This run uses the IHP SG13G2 PDK with a modified .lib file. The gates' delay, capacitance and power values were changed, so the results differ from those of the original IHP SG13G2. The other PDK files (.lef, .gds, wire RC) are unchanged.

==> config.mk <==
export PLATFORM = ihp-sg13g2
export DESIGN_NAME = irrigation_zone_scheduler
export DESIGN_NICKNAME = d
export VERILOG_FILES = /design/src/rtl/irrigation_zone_scheduler.sv
export SDC_FILE = /design/constraint.sdc
export NUM_CORES = 1
export LEC_CHECK = 0
export ABC_AREA = 1
export CAP_MARGIN = 20
export CORE_MARGIN = 20
export CORE_UTILIZATION = 56
export DETAILED_ROUTE_END_ITERATION = 16
export DONT_BUFFER_PORTS = 1
export GPL_TIMING_DRIVEN = 1
export LIB_FILES = /design/modified/sg13g2_stdcell_typ_1p20V_25C.lib
export PLACE_DENSITY = 0.77
export SLEW_MARGIN = 25
export SYNTH_ARGS = -nofsm -noshare
export SYNTH_HDL_FRONTEND = slang
export SYNTH_SLANG_ARGS = --single-unit
==> constraint.sdc <==
create_clock -name clock -period 2.2 [get_ports clock]
set_clock_uncertainty 0.15 [all_clocks]
set_input_delay 0.44 -clock clock [delete_from_list [all_inputs] [get_ports clock]]
set_output_delay 0.44 -clock clock [all_outputs]
set_load 0.02 [all_outputs]
==> src/rtl/irrigation_zone_scheduler.sv <==
`default_nettype none
// ============================================================================
// Module      : irrigation_zone_scheduler
// Description : Shares one water tank and one sprinkler/dripper pair among
//               ZONES beds. The beds are served one at a time in round-robin
//               order. Each run and each settle period is timed in slow ticks.
// Revision    : 1.0 - initial release
// ----------------------------------------------------------------------------
// Ports
//   clock                  system clock, rising edge
//   reset                  synchronous, active-high
//   tick                   one-clock enable pulse from the clock divisor
//   low/mid/high_water_level  tank level sensors (1 = water at that level)
//   earth_dry[ZONES]       1 = bed needs water
//   air_humidity, low_temperature  weather sensors
//   zone_valve[ZONES]      one-hot valve of the bed being irrigated
//   active_zone            index of the bed being served or settled
//   splinker_bomb          sprinkler pump
//   dripper_valvule        dripper valve
//   water_supply_valvule   tank refill valve
//   remaining              ticks left in the current run or settle period
//   alarm                  fault, or tank below the mid sensor
//   busy                   a bed is being selected, irrigated or settled
// Configuration macro
//   IRRIGATION_SENSOR_DEBOUNCE_EN : adds a tick-based stability filter after
//   the level-sensor synchronisers (DEBOUNCE_TICKS consecutive ticks).
// ============================================================================
module irrigation_zone_scheduler #(
  parameter int ZONES          = 4,
  parameter int TIMER_WIDTH    = 8,
  parameter int IRRIGATE_TICKS = 9,
  parameter int COOLDOWN_TICKS = 3,
  parameter int DEBOUNCE_TICKS = 2
) (
  input  logic                     clock,
  input  logic                     reset,
  input  logic                     tick,
  input  logic                     low_water_level,
  input  logic                     mid_water_level,
  input  logic                     high_water_level,
  input  logic [ZONES-1:0]         earth_dry,
  input  logic                     air_humidity,
  input  logic                     low_temperature,
  output logic [ZONES-1:0]         zone_valve,
  output logic [$clog2(ZONES)-1:0] active_zone,
  output logic                     splinker_bomb,
  output logic                     dripper_valvule,
  output logic                     water_supply_valvule,
  output logic [TIMER_WIDTH-1:0]   remaining,
  output logic                     alarm,
  output logic                     busy
);

  localparam int ZW = $clog2(ZONES);
  localparam logic [TIMER_WIDTH-1:0] RUN_LOAD    = TIMER_WIDTH'(IRRIGATE_TICKS);
  localparam logic [TIMER_WIDTH-1:0] SETTLE_LOAD = TIMER_WIDTH'(COOLDOWN_TICKS);
  localparam logic [TIMER_WIDTH-1:0] ONE         = TIMER_WIDTH'(1);
  localparam logic [ZW-1:0]          LAST_ZONE   = ZW'(ZONES - 1);

  typedef enum logic [2:0] {
    S_IDLE     = 3'd0,
    S_SELECT   = 3'd1,
    S_IRRIGATE = 3'd2,
    S_COOLDOWN = 3'd3,
    S_FAULT    = 3'd4
  } state_t;

  state_t                 state;
  logic [ZW-1:0]          rr;
  logic                   sprinkle;
  logic                   fault_dirty;
  logic                   run_en;

  // --------------------------------------------------------------------------
  // Level sensors, bit order {high, mid, low}
  // --------------------------------------------------------------------------
  logic [2:0] lvl_meta;
  logic [2:0] lvl_sync;
  logic [2:0] lvl_used;

  always_ff @(posedge clock) begin
    if (reset) begin
      lvl_meta <= 3'b000;
      lvl_sync <= 3'b000;
    end else begin
      lvl_meta <= {high_water_level, mid_water_level, low_water_level};
      lvl_sync <= lvl_meta;
    end
  end

`ifdef IRRIGATION_SENSOR_DEBOUNCE_EN
  // The filtered value only follows the synchronised one after it has
  // disagreed on DEBOUNCE_TICKS consecutive ticks.
  localparam logic [TIMER_WIDTH-1:0] DEB_LAST = TIMER_WIDTH'(DEBOUNCE_TICKS - 1);

  for (genvar s = 0; s < 3; s++) begin : g_filter
    logic                   filt;
    logic [TIMER_WIDTH-1:0] diff_cnt;

    always_ff @(posedge clock) begin
      if (reset) begin
        filt     <= 1'b0;
        diff_cnt <= '0;
      end else if (tick) begin
        if (lvl_sync[s] == filt) begin
          diff_cnt <= '0;
        end else if (diff_cnt >= DEB_LAST) begin
          filt     <= lvl_sync[s];
          diff_cnt <= '0;
        end else begin
          diff_cnt <= diff_cnt + ONE;
        end
      end
    end

    assign lvl_used[s] = filt;
  end
`else
  assign lvl_used = lvl_sync;

  // Debounce depth only matters when the filter is built in.
  if (DEBOUNCE_TICKS < 1) begin : g_debounce_unused
  end
`endif

  logic lvl_low, lvl_mid, lvl_high;
  logic conflict, irrigation_ok;

  assign lvl_low       = lvl_used[0];
  assign lvl_mid       = lvl_used[1];
  assign lvl_high      = lvl_used[2];
  assign conflict      = (lvl_high & ~lvl_mid) | (lvl_mid & ~lvl_low);
  assign irrigation_ok = ~conflict & lvl_low;

  // --------------------------------------------------------------------------
  // Round-robin search: first dry bed at or after rr, wrapping. Scanning from
  // the far end lets the nearest candidate overwrite the others.
  // --------------------------------------------------------------------------
  logic          pick_found;
  logic [ZW-1:0] pick_zone;
  logic [ZW:0]   scan_sum;
  logic [ZW-1:0] scan_idx;

  always_comb begin
    pick_found = 1'b0;
    pick_zone  = '0;
    scan_sum   = '0;
    scan_idx   = '0;
    for (int i = ZONES - 1; i >= 0; i--) begin
      scan_sum = {1'b0, rr} + (ZW + 1)'(i);
      if (scan_sum >= (ZW + 1)'(ZONES)) begin
        scan_sum = scan_sum - (ZW + 1)'(ZONES);
      end
      scan_idx = scan_sum[ZW-1:0];
      if (earth_dry[scan_idx]) begin
        pick_found = 1'b1;
        pick_zone  = scan_idx;
      end
    end
  end

  logic [ZW-1:0] rr_next;
  assign rr_next = (active_zone == LAST_ZONE) ? '0 : active_zone + 1'b1;

  // --------------------------------------------------------------------------
  // Scheduler
  // --------------------------------------------------------------------------
  always_ff @(posedge clock) begin
    if (reset) begin
      state       <= S_IDLE;
      rr          <= '0;
      active_zone <= '0;
      sprinkle    <= 1'b0;
      remaining   <= '0;
      fault_dirty <= 1'b0;
      run_en      <= 1'b0;
    end else begin
      run_en <= 1'b1;
      case (state)
        S_IDLE: begin
          if (conflict) begin
            state       <= S_FAULT;
            fault_dirty <= 1'b1;
          end else if ((|earth_dry) && irrigation_ok) begin
            state <= S_SELECT;
          end
        end

        S_SELECT: begin
          if (conflict) begin
            state       <= S_FAULT;
            fault_dirty <= 1'b1;
          end else if (!pick_found) begin
            state <= S_IDLE;
          end else begin
            active_zone <= pick_zone;
            sprinkle    <= ~air_humidity & ~low_temperature & lvl_mid;
            remaining   <= RUN_LOAD;
            state       <= S_IRRIGATE;
          end
        end

        S_IRRIGATE: begin
          if (conflict) begin
            state       <= S_FAULT;
            fault_dirty <= 1'b1;
            remaining   <= '0;
          end else if (!earth_dry[active_zone] || !lvl_low ||
                       (tick && remaining <= ONE)) begin
            state     <= S_COOLDOWN;
            remaining <= SETTLE_LOAD;
            rr        <= rr_next;
          end else if (tick) begin
            remaining <= remaining - ONE;
          end
        end

        S_COOLDOWN: begin
          if (conflict) begin
            state       <= S_FAULT;
            fault_dirty <= 1'b1;
            remaining   <= '0;
          end else if (tick) begin
            if (remaining <= ONE) begin
              remaining <= '0;
              state     <= S_IDLE;
            end else begin
              remaining <= remaining - ONE;
            end
          end
        end

        S_FAULT: begin
          // fault_dirty remembers any conflict since the previous tick; a tick
          // closing a fully clean interval releases the fault.
          if (tick) begin
            if (!fault_dirty && !conflict) begin
              state <= S_IDLE;
            end
            fault_dirty <= conflict;
          end else if (conflict) begin
            fault_dirty <= 1'b1;
          end
        end

        default: begin
          state     <= S_IDLE;
          remaining <= '0;
        end
      endcase
    end
  end

  // --------------------------------------------------------------------------
  // Outputs decoded from registered state
  // --------------------------------------------------------------------------
  logic irrigating;
  assign irrigating = (state == S_IRRIGATE);

  for (genvar z = 0; z < ZONES; z++) begin : g_valve
    assign zone_valve[z] = irrigating && (active_zone == ZW'(z));
  end

  assign splinker_bomb        = irrigating & sprinkle;
  assign dripper_valvule      = irrigating & ~sprinkle;
  // run_en keeps the refill valve shut while reset is held.
  assign water_supply_valvule = run_en & ~conflict & ~lvl_high & (state != S_FAULT);
  assign alarm                = (state == S_FAULT) | ~lvl_mid;
  assign busy                 = (state == S_SELECT) | irrigating | (state == S_COOLDOWN);

endmodule
`default_nettype wire

==> ihp-sg13g2_excerpts/config.mk <==
# Some lines of ihp-sg13g2/config.mk
# The design's config.mk overrides what is set with ?=.
export DONT_USE_CELLS += \
sg13g2_lgcp_1 \
sg13g2_sighold \
sg13g2_slgcp_1 \
sg13g2_dfrbp_2
export IO_PLACER_V ?= Metal2
export IO_PLACER_H ?= Metal3
export MIN_ROUTING_LAYER    ?= Metal2
export MAX_ROUTING_LAYER    ?= Metal5
==> ihp-sg13g2_excerpts/tech.lef <==
# Some lines of ihp-sg13g2/lef/sg13g2_tech.lef
LAYER Metal1
  TYPE ROUTING ;
  DIRECTION HORIZONTAL ;
  PITCH 0.42 ;
  WIDTH 0.16 ;
END Metal1
LAYER Metal2
  TYPE ROUTING ;
  DIRECTION VERTICAL ;
  PITCH 0.48 ;
  WIDTH 0.20 ;
END Metal2
LAYER Metal3
  TYPE ROUTING ;
  DIRECTION HORIZONTAL ;
  PITCH 0.42 ;
  WIDTH 0.20 ;
END Metal3
LAYER Metal4
  TYPE ROUTING ;
  DIRECTION VERTICAL ;
  PITCH 0.48 ;
  WIDTH 0.20 ;
END Metal4
LAYER Metal5
  TYPE ROUTING ;
  DIRECTION HORIZONTAL ;
  PITCH 0.42 ;
  WIDTH 0.20 ;
END Metal5
# Some lines of ihp-sg13g2/lef/sg13g2_stdcell.lef
SITE CoreSite
  CLASS CORE ;
  SIZE 0.48 BY 3.78 ;
END CoreSite
==> ihp-sg13g2_excerpts/setRC.tcl <==
# Some lines of ihp-sg13g2/setRC.tcl
# Resistance in kohm and capacitance in pF, per um of wire. Final timing uses extracted values instead.
set_layer_rc -layer Metal2 -resistance 2.53519E-03 -capacitance 1.69121E-04
set_layer_rc -layer Metal3 -resistance 1.54329E-03 -capacitance 1.82832E-04
set_layer_rc -layer Metal4 -resistance 6.31424E-04 -capacitance 1.66454E-04
set_layer_rc -layer Metal5 -resistance 6.84051E-04 -capacitance 8.57431E-05
set_wire_rc -signal -resistance 2.07259E-03 -capacitance 1.73072E-04
set_wire_rc -clock -resistance 2.48603E-03 -capacitance 1.44812E-04
==> ihp-sg13g2_excerpts/modified/cells.lib <==
/* modified .lib (not the original values) */
/* Excerpt of the modified library that the flow read. It holds, for a selection of cell families,
   the type with the most instances after synthesis of run 1. It also covers part of the worst setup
   path after layout of run 1. Delay tables are given for some arcs of that path, cut to the rows
   and columns near its slews and loads. Where several tables fit an arc's edges, the slowest sets
   its delay; tables that set no delay on this path are left out. The other tables are samples, cut
   to their first index points. Other cells, attributes and tables are omitted. */
/* /design/modified/sg13g2_stdcell_typ_1p20V_25C.lib (modified) */
library (sg13g2_stdcell_typ_1p20V_25C) {
  delay_model : table_lookup;
  capacitive_load_unit (1,pf);
  leakage_power_unit : "1pW";
  time_unit : "1ns";
  voltage_unit : "1V";
  nom_voltage : 1.2;
  power_lut_template (POWER_7x7ds1) {
    variable_1 : input_transition_time;
    variable_2 : total_output_net_capacitance;
  }
  lu_table_template (TIMING_DELAY_7x7ds1) {
    variable_1 : input_net_transition;
    variable_2 : total_output_net_capacitance;
  }
  power_lut_template (passive_POWER_7x1ds1) {
    variable_1 : input_transition_time;
  }
  cell (sg13g2_a21oi_1) {
    area : 9.072;
    cell_leakage_power : 54.949;
    pin (Y) {
      direction : "output";
      function : "!((A1*A2)+B1)";
      max_capacitance : 0.3;
      internal_power () {
        related_pin : "B1";
        rise_power (POWER_7x7ds1) {
          index_1 ("0.0186, 0.0966");
          index_2 ("0.001, 0.0234");
          values ( \
            "0.00429932, 0.00515713", \
            "0.00418536, 0.00468002" \
          );
        }
      }
    }
    pin (A1) {
      direction : "input";
      capacitance : 0.00352629;
    }
    pin (A2) {
      direction : "input";
      capacitance : 0.0035679;
    }
    pin (B1) {
      direction : "input";
      capacitance : 0.0033676;
    }
  }
  cell (sg13g2_a21oi_2) {
    area : 14.5152;
    pin (Y) {
      direction : "output";
      function : "!((A1*A2)+B1)";
      max_capacitance : 0.6;
      timing () {
        related_pin : "B1";
        timing_sense : negative_unate;
        timing_type : combinational;
        when : "(A1 * !A2)";
        cell_rise (TIMING_DELAY_7x7ds1) {
          index_1 ("0.0966, 0.174");
          index_2 ("0.001, 0.0468");
          values ( \
            "0.0812468, 0.261294", \
            "0.0998377, 0.302992" \
          );
        }
      }
    }
    pin (A1) {
      direction : "input";
      capacitance : 0.00680126;
    }
    pin (A2) {
      direction : "input";
      capacitance : 0.00711393;
    }
    pin (B1) {
      direction : "input";
      capacitance : 0.00659893;
    }
  }
  cell (sg13g2_and2_1) {
    area : 9.072;
    cell_leakage_power : 92.1987;
    pin (X) {
      direction : "output";
      function : "(A*B)";
      max_capacitance : 0.3;
      timing () {
        related_pin : "A";
        timing_sense : positive_unate;
        timing_type : combinational;
        cell_rise (TIMING_DELAY_7x7ds1) {
          index_1 ("0.0966, 0.174");
          index_2 ("0.001, 0.0234");
          values ( \
            "0.158564, 0.270874", \
            "0.192574, 0.306214" \
          );
        }
      }
    }
    pin (A) {
      direction : "input";
      capacitance : 0.00239001;
    }
    pin (B) {
      direction : "input";
      capacitance : 0.00238395;
    }
  }
  cell (sg13g2_buf_1) {
    area : 7.2576;
    cell_leakage_power : 63.9839;
    pin (X) {
      direction : "output";
      function : "A";
      max_capacitance : 0.3;
      timing () {
        related_pin : "A";
        timing_sense : positive_unate;
        timing_type : combinational;
        cell_fall (TIMING_DELAY_7x7ds1) {
          index_1 ("0.0186, 0.0966, 0.174");
          index_2 ("0.001, 0.0234, 0.039");
          values ( \
            "0.062711, 0.12839, 0.169901", \
            "0.101723, 0.169142, 0.210731", \
            "0.125451, 0.194522, 0.236241" \
          );
        }
      }
    }
    pin (A) {
      direction : "input";
      capacitance : 0.00237656;
    }
  }
  cell (sg13g2_dfrbpq_1) {
    area : 48.9888;
    cell_leakage_power : 224.627;
    pin (Q) {
      direction : "output";
      function : "IQ";
      max_capacitance : 0.3;
      timing () {
        related_pin : "CLK";
        timing_sense : non_unate;
        timing_type : rising_edge;
        cell_rise (TIMING_DELAY_7x7ds1) {
          index_1 ("0.0186, 0.0966");
          index_2 ("0.001, 0.0234");
          values ( \
            "0.190701, 0.270298", \
            "0.236537, 0.316836" \
          );
        }
      }
    }
    pin (CLK) {
      direction : "input";
      capacitance : 0.00293586;
      internal_power () {
        rise_power (passive_POWER_7x1ds1) {
          index_1 ("0.0186, 0.0966, 0.174");
          values ( \
            "0.0143608, 0.0138587, 0.013893" \
          );
        }
      }
    }
    pin (D) {
      direction : "input";
      capacitance : 0.0015048;
    }
    pin (RESET_B) {
      direction : "input";
      capacitance : 0.00539186;
    }
    ff (IQ,IQN) {
      clear : "RESET_B'";
      clocked_on : "CLK";
      next_state : "D";
    }
  }
  cell (sg13g2_inv_1) {
    area : 5.4432;
    cell_leakage_power : 28.3514;
    pin (Y) {
      direction : "output";
      function : "!(A)";
      max_capacitance : 0.3;
      timing () {
        related_pin : "A";
        timing_sense : negative_unate;
        timing_type : combinational;
        cell_rise (TIMING_DELAY_7x7ds1) {
          index_1 ("0.0186, 0.0966, 0.174");
          index_2 ("0.001, 0.0234");
          values ( \
            "0.0366052, 0.151116", \
            "0.0709035, 0.226735", \
            "0.0880376, 0.286633" \
          );
        }
      }
    }
    pin (A) {
      direction : "input";
      capacitance : 0.00306817;
    }
  }
  cell (sg13g2_nand2_1) {
    area : 7.2576;
    cell_leakage_power : 34.9356;
    pin (Y) {
      direction : "output";
      function : "!(A*B)";
      max_capacitance : 0.3;
      timing () {
        related_pin : "B";
        timing_sense : negative_unate;
        timing_type : combinational;
        cell_fall (TIMING_DELAY_7x7ds1) {
          index_1 ("0.0186, 0.0966");
          index_2 ("0.001, 0.0234");
          values ( \
            "0.0574999, 0.210207", \
            "0.0978988, 0.270698" \
          );
        }
      }
      internal_power () {
        related_pin : "B";
        rise_power (POWER_7x7ds1) {
          index_1 ("0.0186, 0.0966");
          index_2 ("0.001, 0.0234");
          values ( \
            "0.00234014, 0.00251714", \
            "0.00215713, 0.00235383" \
          );
        }
      }
    }
    pin (A) {
      direction : "input";
      capacitance : 0.00349198;
    }
    pin (B) {
      direction : "input";
      capacitance : 0.00360353;
    }
  }
  cell (sg13g2_nor2_1) {
    area : 7.2576;
    cell_leakage_power : 38.974;
    pin (Y) {
      direction : "output";
      function : "!(A+B)";
      max_capacitance : 0.3;
      timing () {
        related_pin : "B";
        timing_sense : negative_unate;
        timing_type : combinational;
        cell_rise (TIMING_DELAY_7x7ds1) {
          index_1 ("0.0186, 0.0966");
          index_2 ("0.001, 0.0234");
          values ( \
            "0.0630898, 0.298834", \
            "0.103807, 0.361675" \
          );
        }
      }
    }
    pin (A) {
      direction : "input";
      capacitance : 0.00370963;
    }
    pin (B) {
      direction : "input";
      capacitance : 0.00356125;
    }
  }
  cell (sg13g2_o21ai_1) {
    area : 9.072;
    cell_leakage_power : 60.7872;
    pin (Y) {
      direction : "output";
      function : "!((A1+A2)*B1)";
      max_capacitance : 0.3;
      timing () {
        related_pin : "A1";
        timing_sense : negative_unate;
        timing_type : combinational;
        cell_rise (TIMING_DELAY_7x7ds1) {
          index_1 ("0.0186, 0.0966, 0.174");
          index_2 ("0.001, 0.0234");
          values ( \
            "0.122988, 0.411474", \
            "0.175441, 0.471099", \
            "0.209547, 0.522128" \
          );
        }
      }
    }
    pin (A1) {
      direction : "input";
      capacitance : 0.00367499;
    }
    pin (A2) {
      direction : "input";
      capacitance : 0.00364125;
    }
    pin (B1) {
      direction : "input";
      capacitance : 0.0034985;
    }
  }
  cell (sg13g2_tiehi) {
    area : 7.2576;
    cell_leakage_power : 38.9043;
    pin (L_HI) {
      direction : "output";
      function : "1";
    }
  }
  cell (sg13g2_xnor2_1) {
    area : 14.5152;
    cell_leakage_power : 148.023;
    pin (Y) {
      direction : "output";
      function : "!(A^B)";
      max_capacitance : 0.3;
      timing () {
        related_pin : "A";
        timing_sense : non_unate;
        timing_type : combinational;
        cell_rise (TIMING_DELAY_7x7ds1) {
          index_1 ("0.0186, 0.0966, 0.174");
          index_2 ("0.001, 0.0234, 0.039");
          values ( \
            "0.101721, 0.348596, 0.516769", \
            "0.153224, 0.40875, 0.577604", \
            "0.185218, 0.460706, 0.631018" \
          );
        }
      }
    }
    pin (A) {
      direction : "input";
      capacitance : 0.00657749;
    }
    pin (B) {
      direction : "input";
      capacitance : 0.00595332;
    }
  }
}
# results with the modified .lib
# Use of the excerpt's cells after synthesis of run 1
[synth_cells_by_type]
columns = ["cell_type", "count", "total_area_um2"]
rows = [
  ["inv_1", 45, 244.9],
  ["a21oi_1", 43, 390.1],
  ["nand2_1", 34, 246.8],
  ["nor2_1", 25, 181.4],
  ["dfrbpq_1", 24, 1175.7],
  ["o21ai_1", 8, 72.6],
  ["a21oi_2", 3, 43.5],
  ["xnor2_1", 3, 43.5],
  ["and2_1", 2, 18.1],
  ["buf_1", 2, 14.5],
  ["tiehi", 1, 7.3],
  ["other types (14)", 42, 449.9],
  ["total", 232, 2888.4],
]

# Cell delays on the worst setup path of the routed design of run 1
# Extracted parasitics: loads include the wires, and delays are computed at the effective capacitance, not at the whole load.
[layout_launch]
path_type = "reg2reg"
launch_clk_at_ns = 0.2352
[layout_path_arcs]
columns = ["cell_type", "pins", "edge_in_out", "wire_delay_in_ns", "in_slew_ns", "fanout", "load_cap_pF", "cell_delay_ns", "t_out_ns"]
rows = [
  ["dfrbpq_1", "CLK to Q", "rise to rise", 0.0000, 0.0615, 2, 0.0138, 0.2615, 0.4967],
  ["nand2_1", "B to Y", "rise to fall", 0.0001, 0.0789, 1, 0.0046, 0.1154, 0.6122],
  ["inv_1", "A to Y", "fall to rise", 0.0000, 0.0703, 1, 0.0082, 0.1046, 0.7168],
  ["a21oi_2", "B1 to Y", "rise to fall", 0.0001, 0.0868, 5, 0.0266, 0.0982, 0.8151],
  ["buf_1", "A to X", "fall to fall", 0.0004, 0.1249, 1, 0.0041, 0.1197, 0.9352],
  ["nor2_1", "B to Y", "fall to rise", 0.0000, 0.0312, 2, 0.0096, 0.1614, 1.0967],
  ["a21oi_1", "A2 to Y", "rise to fall", 0.0001, 0.1778, 2, 0.0103, 0.1732, 1.2699],
  ["inv_1", "A to Y", "fall to rise", 0.0001, 0.1136, 2, 0.0097, 0.1387, 1.4087],
  ["nand2_1", "A to Y", "rise to fall", 0.0001, 0.1111, 1, 0.0070, 0.1424, 1.5512],
  ["a21oi_2", "B1 to Y", "fall to rise", 0.0001, 0.1064, 2, 0.0117, 0.1262, 1.6775],
  ["and2_1", "A to X", "rise to rise", 0.0002, 0.1030, 2, 0.0081, 0.1968, 1.8745],
  ["nand2_1", "A to Y", "rise to fall", 0.0000, 0.0749, 1, 0.0044, 0.1033, 1.9778],
  ["a21oi_1", "A1 to Y", "fall to rise", 0.0000, 0.0941, 1, 0.0019, 0.0951, 2.0730],
]
[layout_path_end]
t_arrival_ns = 2.0730
t_required_ns = 2.1328
slack_ns = 0.0598

# results with the modified .lib
==> results.yml, run 1 <==
die:
  dieWidth_um: 111.8
  io_pins: 31
  die_y_um: 111.8
  core_area_mm2: 0.004866
  taps: 0
  die_area_mm2: 0.01250
  initial_utilization_pct: 59.36
  rows: 18
global_route:
  gr-total-overflow: 0
  grt_pass1_wl_um: 8992
  grt_start_max_net_pins: 21
  grt_usage_pct: 6.301
  antenna_found_initial: 0
  grt_pass1_vias: 1553
synthesis:
  avgSynthCellArea_um2: 12.45
  ys_top_cells_by_area: "dfrbpq_1 (41%), a21oi_1 (14%), nand2_1 (8.5%), inv_1 (8.5%), nor2_1 (6.3%)"
  synth_comb_area_leader: "simple AND/OR/NAND/NOR gates"
  yosysWarnings: 1
  synth_compound_area_share_pct: 20.91
  seq_area_frac_synth_pct: 40.71
  synth_top_area_share_pct: 40.71
  yosys.area_share.simple_pct: 24.62
  synthXorXnorAreaFrac_pct: 2.010
  syn_inst: 232
  ys_ff_latch: 24
  synthMuxAreaShare_pct: 0
  synth.distinct_cells: 25
  synth_top_area_cell: "dfrbpq_1"
  netlist_area_mm2: 0.002889
sta:
  max_clock_freq_ghz: 0.4673
  setup_tns_ns: 0
  min_period_ns: 2.140
  setup_viol: 0
  drv_slew: 0
  hold_viol_final: 0
  rsz0062_at_grt: "true"
  post-route-period-util_pct: 97.28
  worst_pin_slew_ns: 0.4534
  relSlewSlack_pct: 81.92
  drv_fanout: 0
setup_path:
  cpLargestDelayFamily: "simple AND/OR/NAND/NOR gates"
  cp.required_ns: 2.13
  cp_slowest_cell: "dfrbpq_1"
  end_kind: "flip-flop"
  cp-start-kind: "flip-flop"
  arrival_ns: 2.07
  max_stage_delay_ns: 0.26
  cp_num_buf_inv: 3
  cp_common_cell: "nand2_1"
  crit_fanout: 5
  crit_chain: "nand2_1 -> inv_1 -> a21oi_2 -> buf_1 -> nor2_1 -> a21oi_1 -> inv_1 -> nand2_1 -> a21oi_2 -> and2_1 -> nand2_1 -> a21oi_1"
  critPathKind: "flip-flop to flip-flop"
route:
  wl_metal2_um: 3116
  drt-initial-drc-count: 69
  drc: 0
  antenna_left: 0
  wirelength_um: 5592
  vias_per_cell: 5.083
  vias: 1601
  wl_per_cell_um: 17.75
  wl_metal4_um: 246
  metal3WireLength_um: 2228
  drtPass1Iterations: 4
cts:
  ctsHtreeMaxLevel: 2
  cts.clk_slew.worst_paths_ns: 0.06
  clock_latency_ns: 0.24
  clock-sinks: 24
  cts_tree: "built"
  cts_root_buffer: "buf_4"
  cts_buffer_depth: 2
  holdBufCountCts: 0
  cts_buffers: 5
place:
  port-buffer-count: 0
  gp_congestion: 0.5120
  hpwl_um: 4272
  dp_cells: 299
  dpl_cell_area_mm2: 0.003406
power:
  finalPower_mw: 1.662
  p_leak_nw: 52.72
  peakVddDrop_mv: 3.672
  p_per_area_mw_per_mm2: 451.0
cells_and_area:
  num_antenna_cells: 0
  stdcell_area_mm2: 0.003685
  fin_cells: 315
  nets: 326
  area_growth_pct: 27.58
  drive_above_1_share_pct: 17.78
  n_fill_cell: 242
  seq_area_mm2: 0.001185
  multi_input_area_mm2: 0.001453
hold_path:
  hp-class: "primary input to flip-flop"
outcome:
  status: "finished, final reports clean"
run:
  drv_cap: 0
[cell usage in the layout, fill, tap and decap left out, types with 2 or more instances in the layout]
cell type / instances
nor2b_2: 2
buf_1: 47
a21oi_1: 39
inv_8: 4
o21ai_1: 8
nand2_2: 6
nand2_1: 29
a21oi_2: 7
a21o_1: 4
buf_8: 2
dfrbpq_1: 19
nor2_2: 9
a22oi_1: 3
tiehi: 24
nor3_2: 2
nor2b_1: 10
nor3_1: 3
and2_1: 2
nor2_1: 19
dfrbpq_2: 5
nand3_1: 4
buf_4: 5
inv_2: 4
inv_1: 40
xnor2_1: 3
nand2b_1: 3
buf_2: 9
[routing by layer]
metal	up-vias	track usage, %	part of all wire (%)
Metal2	674	16.84	56
Metal3	38	9.386	40
Metal1	889	-	-
Metal5	-	0	0
Metal4	0	0	4.4
[flip-flops by register name, indices dropped and copies added, names as in the netlist]
| name | flops |
|---|---|
| rr | 2 |
| run_en | 1 |
| lvl_meta | 3 |
| lvl_sync | 3 |
| fault_dirty | 1 |
| active_zone | 2 |
| remaining | 8 |
| sprinkle | 1 |
| state | 3 |
[area by class of cell]
class / count / area share (%)
Tie cell: 24 / 4.727
Inverter: 49 / 8.961
Clock buffer: 8 / 2.560
Multi-Input combinational cell: 155 / 39.44
Sequential cell: 24 / 32.15
Timing Repair Buffer: 55 / 12.16
[cell families after synthesis]
logic type             count (synthesis)
flip-flops                            24
buffers and inverters                 52
AND/OR/NAND/NOR                       89
AO/OA/AOI/OAI                         62
other                                  1
XOR/XNOR                               4
[metrics by stage]
step	hold WS (ns)	setup slack, ns	util [%]
final	0.1126	0.05985	75.73
after global routing	0.1036	-0.09759	75.73
after CTS	0.1106	0.003333	72.22
after detailed placement	0.1967	-0.02446	69.99
after global placement	0.1925	0.02319	69.99
after floorplan	0.1962	-0.1758	-
[worst paths after layout]
check / start / to / slack, ns / cells after the start
worst min-delay path: reset / fault_dirty / 0.11 / 1
worst max register to register: lvl_sync[1] / state[0] / 0.06 / 12
worst max-delay path: lvl_sync[1] / state[0] / 0.06 / 12
worst min register to register: lvl_meta[1] / lvl_sync[1] / 0.20 / 1
[power breakdown]
group	switching (mW)	internal [mW]
combinational	0.239	0.261
sequential	0.0332	0.833
clock	0.101	0.195
[Yosys cell counts (all sizes together)]
| master | instances |
|---|---|
| nor2 | 28 |
| o21ai | 8 |
| a221oi | 1 |
| nand2b | 3 |
| buf | 3 |
| nor2b | 12 |
| nor3 | 5 |
| nand2 | 35 |
| a22oi | 3 |
| tiehi | 1 |
| xor2 | 1 |
| and2 | 2 |
| xnor2 | 3 |
| inv | 49 |
| a21o | 4 |
| dfrbpq | 24 |
| nand3 | 4 |
| a21oi | 46 |
[repair_timing]
item                                    4_1_cts  5_1_grt
gates resized for setup                       4       30
pin swaps                                     0       16
setup buffers                                 0        8
endpoints found under the setup margin        6       15
No activity file was read; power rests on OpenSTA's default activity.
==> run 2: changes to the inputs <==
Settings changed: CAP_MARGIN 20 to unset, CORE_MARGIN 20 to 18, CTS_CLUSTER_SIZE set to 6.
# results with the modified .lib
==> run 2 against run 1 <==
Via count up 2.4%. Critical path depth is 2 lower. Sequential power about the same. Worst setup slack better by 0.045 ns. Register-to-register slack improved by 0.05 ns. Sequential cell count unchanged. Clock power hardly changed. Global-route usage rose by 0.36 points. Highest routed layer unchanged. Combinational power grew 4.8%. Final area is 3.9% higher.
==> results.yml, run 2 (same netlist as run 1, synthesis figures left out) <==
route:
  wl_per_cell_um: 17.52
  vias: 1639
  drtPass1Iterations: 4
  antenna_left: 0
  wirelength_um: 5640
  vias_per_cell: 5.090
  drc: 0
  drt-initial-drc-count: 99
run:
  drv_cap: 0
setup_path:
  crit_fanout: 8
  end_kind: "flip-flop"
  r2r-end: "remaining[2]"
  r2r_cells: 10
  reg2reg_from: "state[2]"
  critPathKind: "flip-flop to flip-flop"
  arrival_ns: 2.03
  rrSetupSlack_ns: 0.11
  cp-start-kind: "flip-flop"
  cp.required_ns: 2.13
global_route:
  grt_pass1_vias: 1609
  gr-total-overflow: 0
  grt_usage_pct: 6.659
  grt_start_max_net_pins: 21
  antenna_found_initial: 0
  grt_pass1_wl_um: 8762
cts:
  holdBufCountCts: 0
  clock_latency_ns: 0.23
  cts_buffer_depth: 2
  clock-sinks: 24
  cts_tree: "built"
  cts_buffers: 5
  cts_root_buffer: "buf_4"
  ctsHtreeMaxLevel: 2
  cts.clk_slew.worst_paths_ns: 0.06
cells_and_area:
  nets: 333
  num_antenna_cells: 0
  largest_reg_flops: 8
  stdcell_area_mm2: 0.003830
  drive_above_1_share_pct: 24.84
  top_register: "remaining"
  layout_common_cells: "buf_1 (59), inv_1 (32), nand2_1 (26), a21oi_1 (26), tiehi (24)"
  final_util_pct: 78.71
  final_common_cell: "buf_1"
  area_growth_pct: 32.60
  fin_cells: 322
sta:
  rsz0062_at_grt: "true"
  max_clock_freq_ghz: 0.4774
  fin_ws_ns: 0.1054
  hold_viol_final: 0
  drv_fanout: 0
  relSlewSlack_pct: 81.04
  post-route-period-util_pct: 95.21
  worst_pin_slew_ns: 0.4754
  setup_viol: 0
  min_period_ns: 2.095
  drv_slew: 0
die:
  dieWidth_um: 107.8
  taps: 0
  core_area_mm2: 0.004866
  die_area_mm2: 0.01163
  initial_utilization_pct: 59.36
  rows: 18
  die_y_um: 107.8
  io_pins: 31
power:
  p_leak_nw: 47.76
  p_per_area_mw_per_mm2: 439.7
  peakVddDrop_mv: 4.344
  finalPower_mw: 1.684
place:
  hpwl_um: 4169
  dp_slack_ns: -0.02060
  gp_congestion: 0.4619
  dp_cells: 298
  port-buffer-count: 0
  dpl_cell_area_mm2: 0.003397
outcome:
  status: "finished, final reports clean"
hold_path:
  hp-class: "primary input to flip-flop"
  whs_path_depth: 1
  min_from: "reset"
  min_to: "fault_dirty"
run 2: layer usage:
metal	wire length, um	vias to the layer above	part of all wire (%)	GRT usage (%)
Metal5	0	-	0	0
Metal4	184	0	3.3	0
Metal3	2322	35	41	10.18
Metal2	3133	705	56	17.32
Metal1	-	899	-	-
run 2: worst max-delay path by stage:
stage,startpoint,cells after the start,endpoint,slack [ns]
floorplan,earth_dry[0],9,remaining[0],-0.18
global placement,earth_dry[2],9,state[1],0.01
detailed placement,remaining[5],12,remaining[5],-0.02
CTS,remaining[5],12,remaining[5],0.01
global route,lvl_sync[1],11,state[0],-0.08
finish,state[2],10,remaining[2],0.11
run 2: repair_timing:
| action | 4_1_cts | 5_1_grt |
|---|---|---|
| setup endpoints to repair | 7 | 15 |
| endpoints found under the hold margin | 0 | 0 |
| pin swaps | 0 | 18 |
| resized for setup | 3 | 55 |
| setup buffers | 1 | 15 |
run 2: per-stage QoR:
| stage | TNS (ns) | hold slack (ns) |
|---|---|---|
| 5_1_grt | -0.4825 | 0.1174 |
| 4_1_cts | 0 | 0.1180 |
| 6_report | 0 | 0.1166 |
| 3_3_place_gp | 0 | 0.1934 |
| 2_1_floorplan | -1.561 | 0.1962 |
| 3_5_place_dp | -0.02060 | 0.1972 |
run 2: where the power goes:
part	switching, mW	internal, mW	total, mW
clock network	0.0979	0.195	0.293
registers	0.0333	0.834	0.867
logic	0.257	0.267	0.524
total	0.388	1.30	1.68
run 2: final cells by class:
cell class	instances	area, um2
flip-flops and latches	24	1187
repair buffers	62	480.8
clock buffers	8	94.35
multi-input cells	155	1549
inverters	49	344.7
tie cells	24	174.2
fillers	229	1036
run 2: critical path, cell delays in order (launching register included):
cell and delay, ns:
dfrbpq_2 0.29, inv_8 0.07, nand3_1 0.23, nor2_2 0.20, nand3_1 0.22, buf_1 0.15
a21oi_2 0.20, inv_8 0.15, a21oi_1 0.12, inv_1 0.09, a21oi_1 0.10
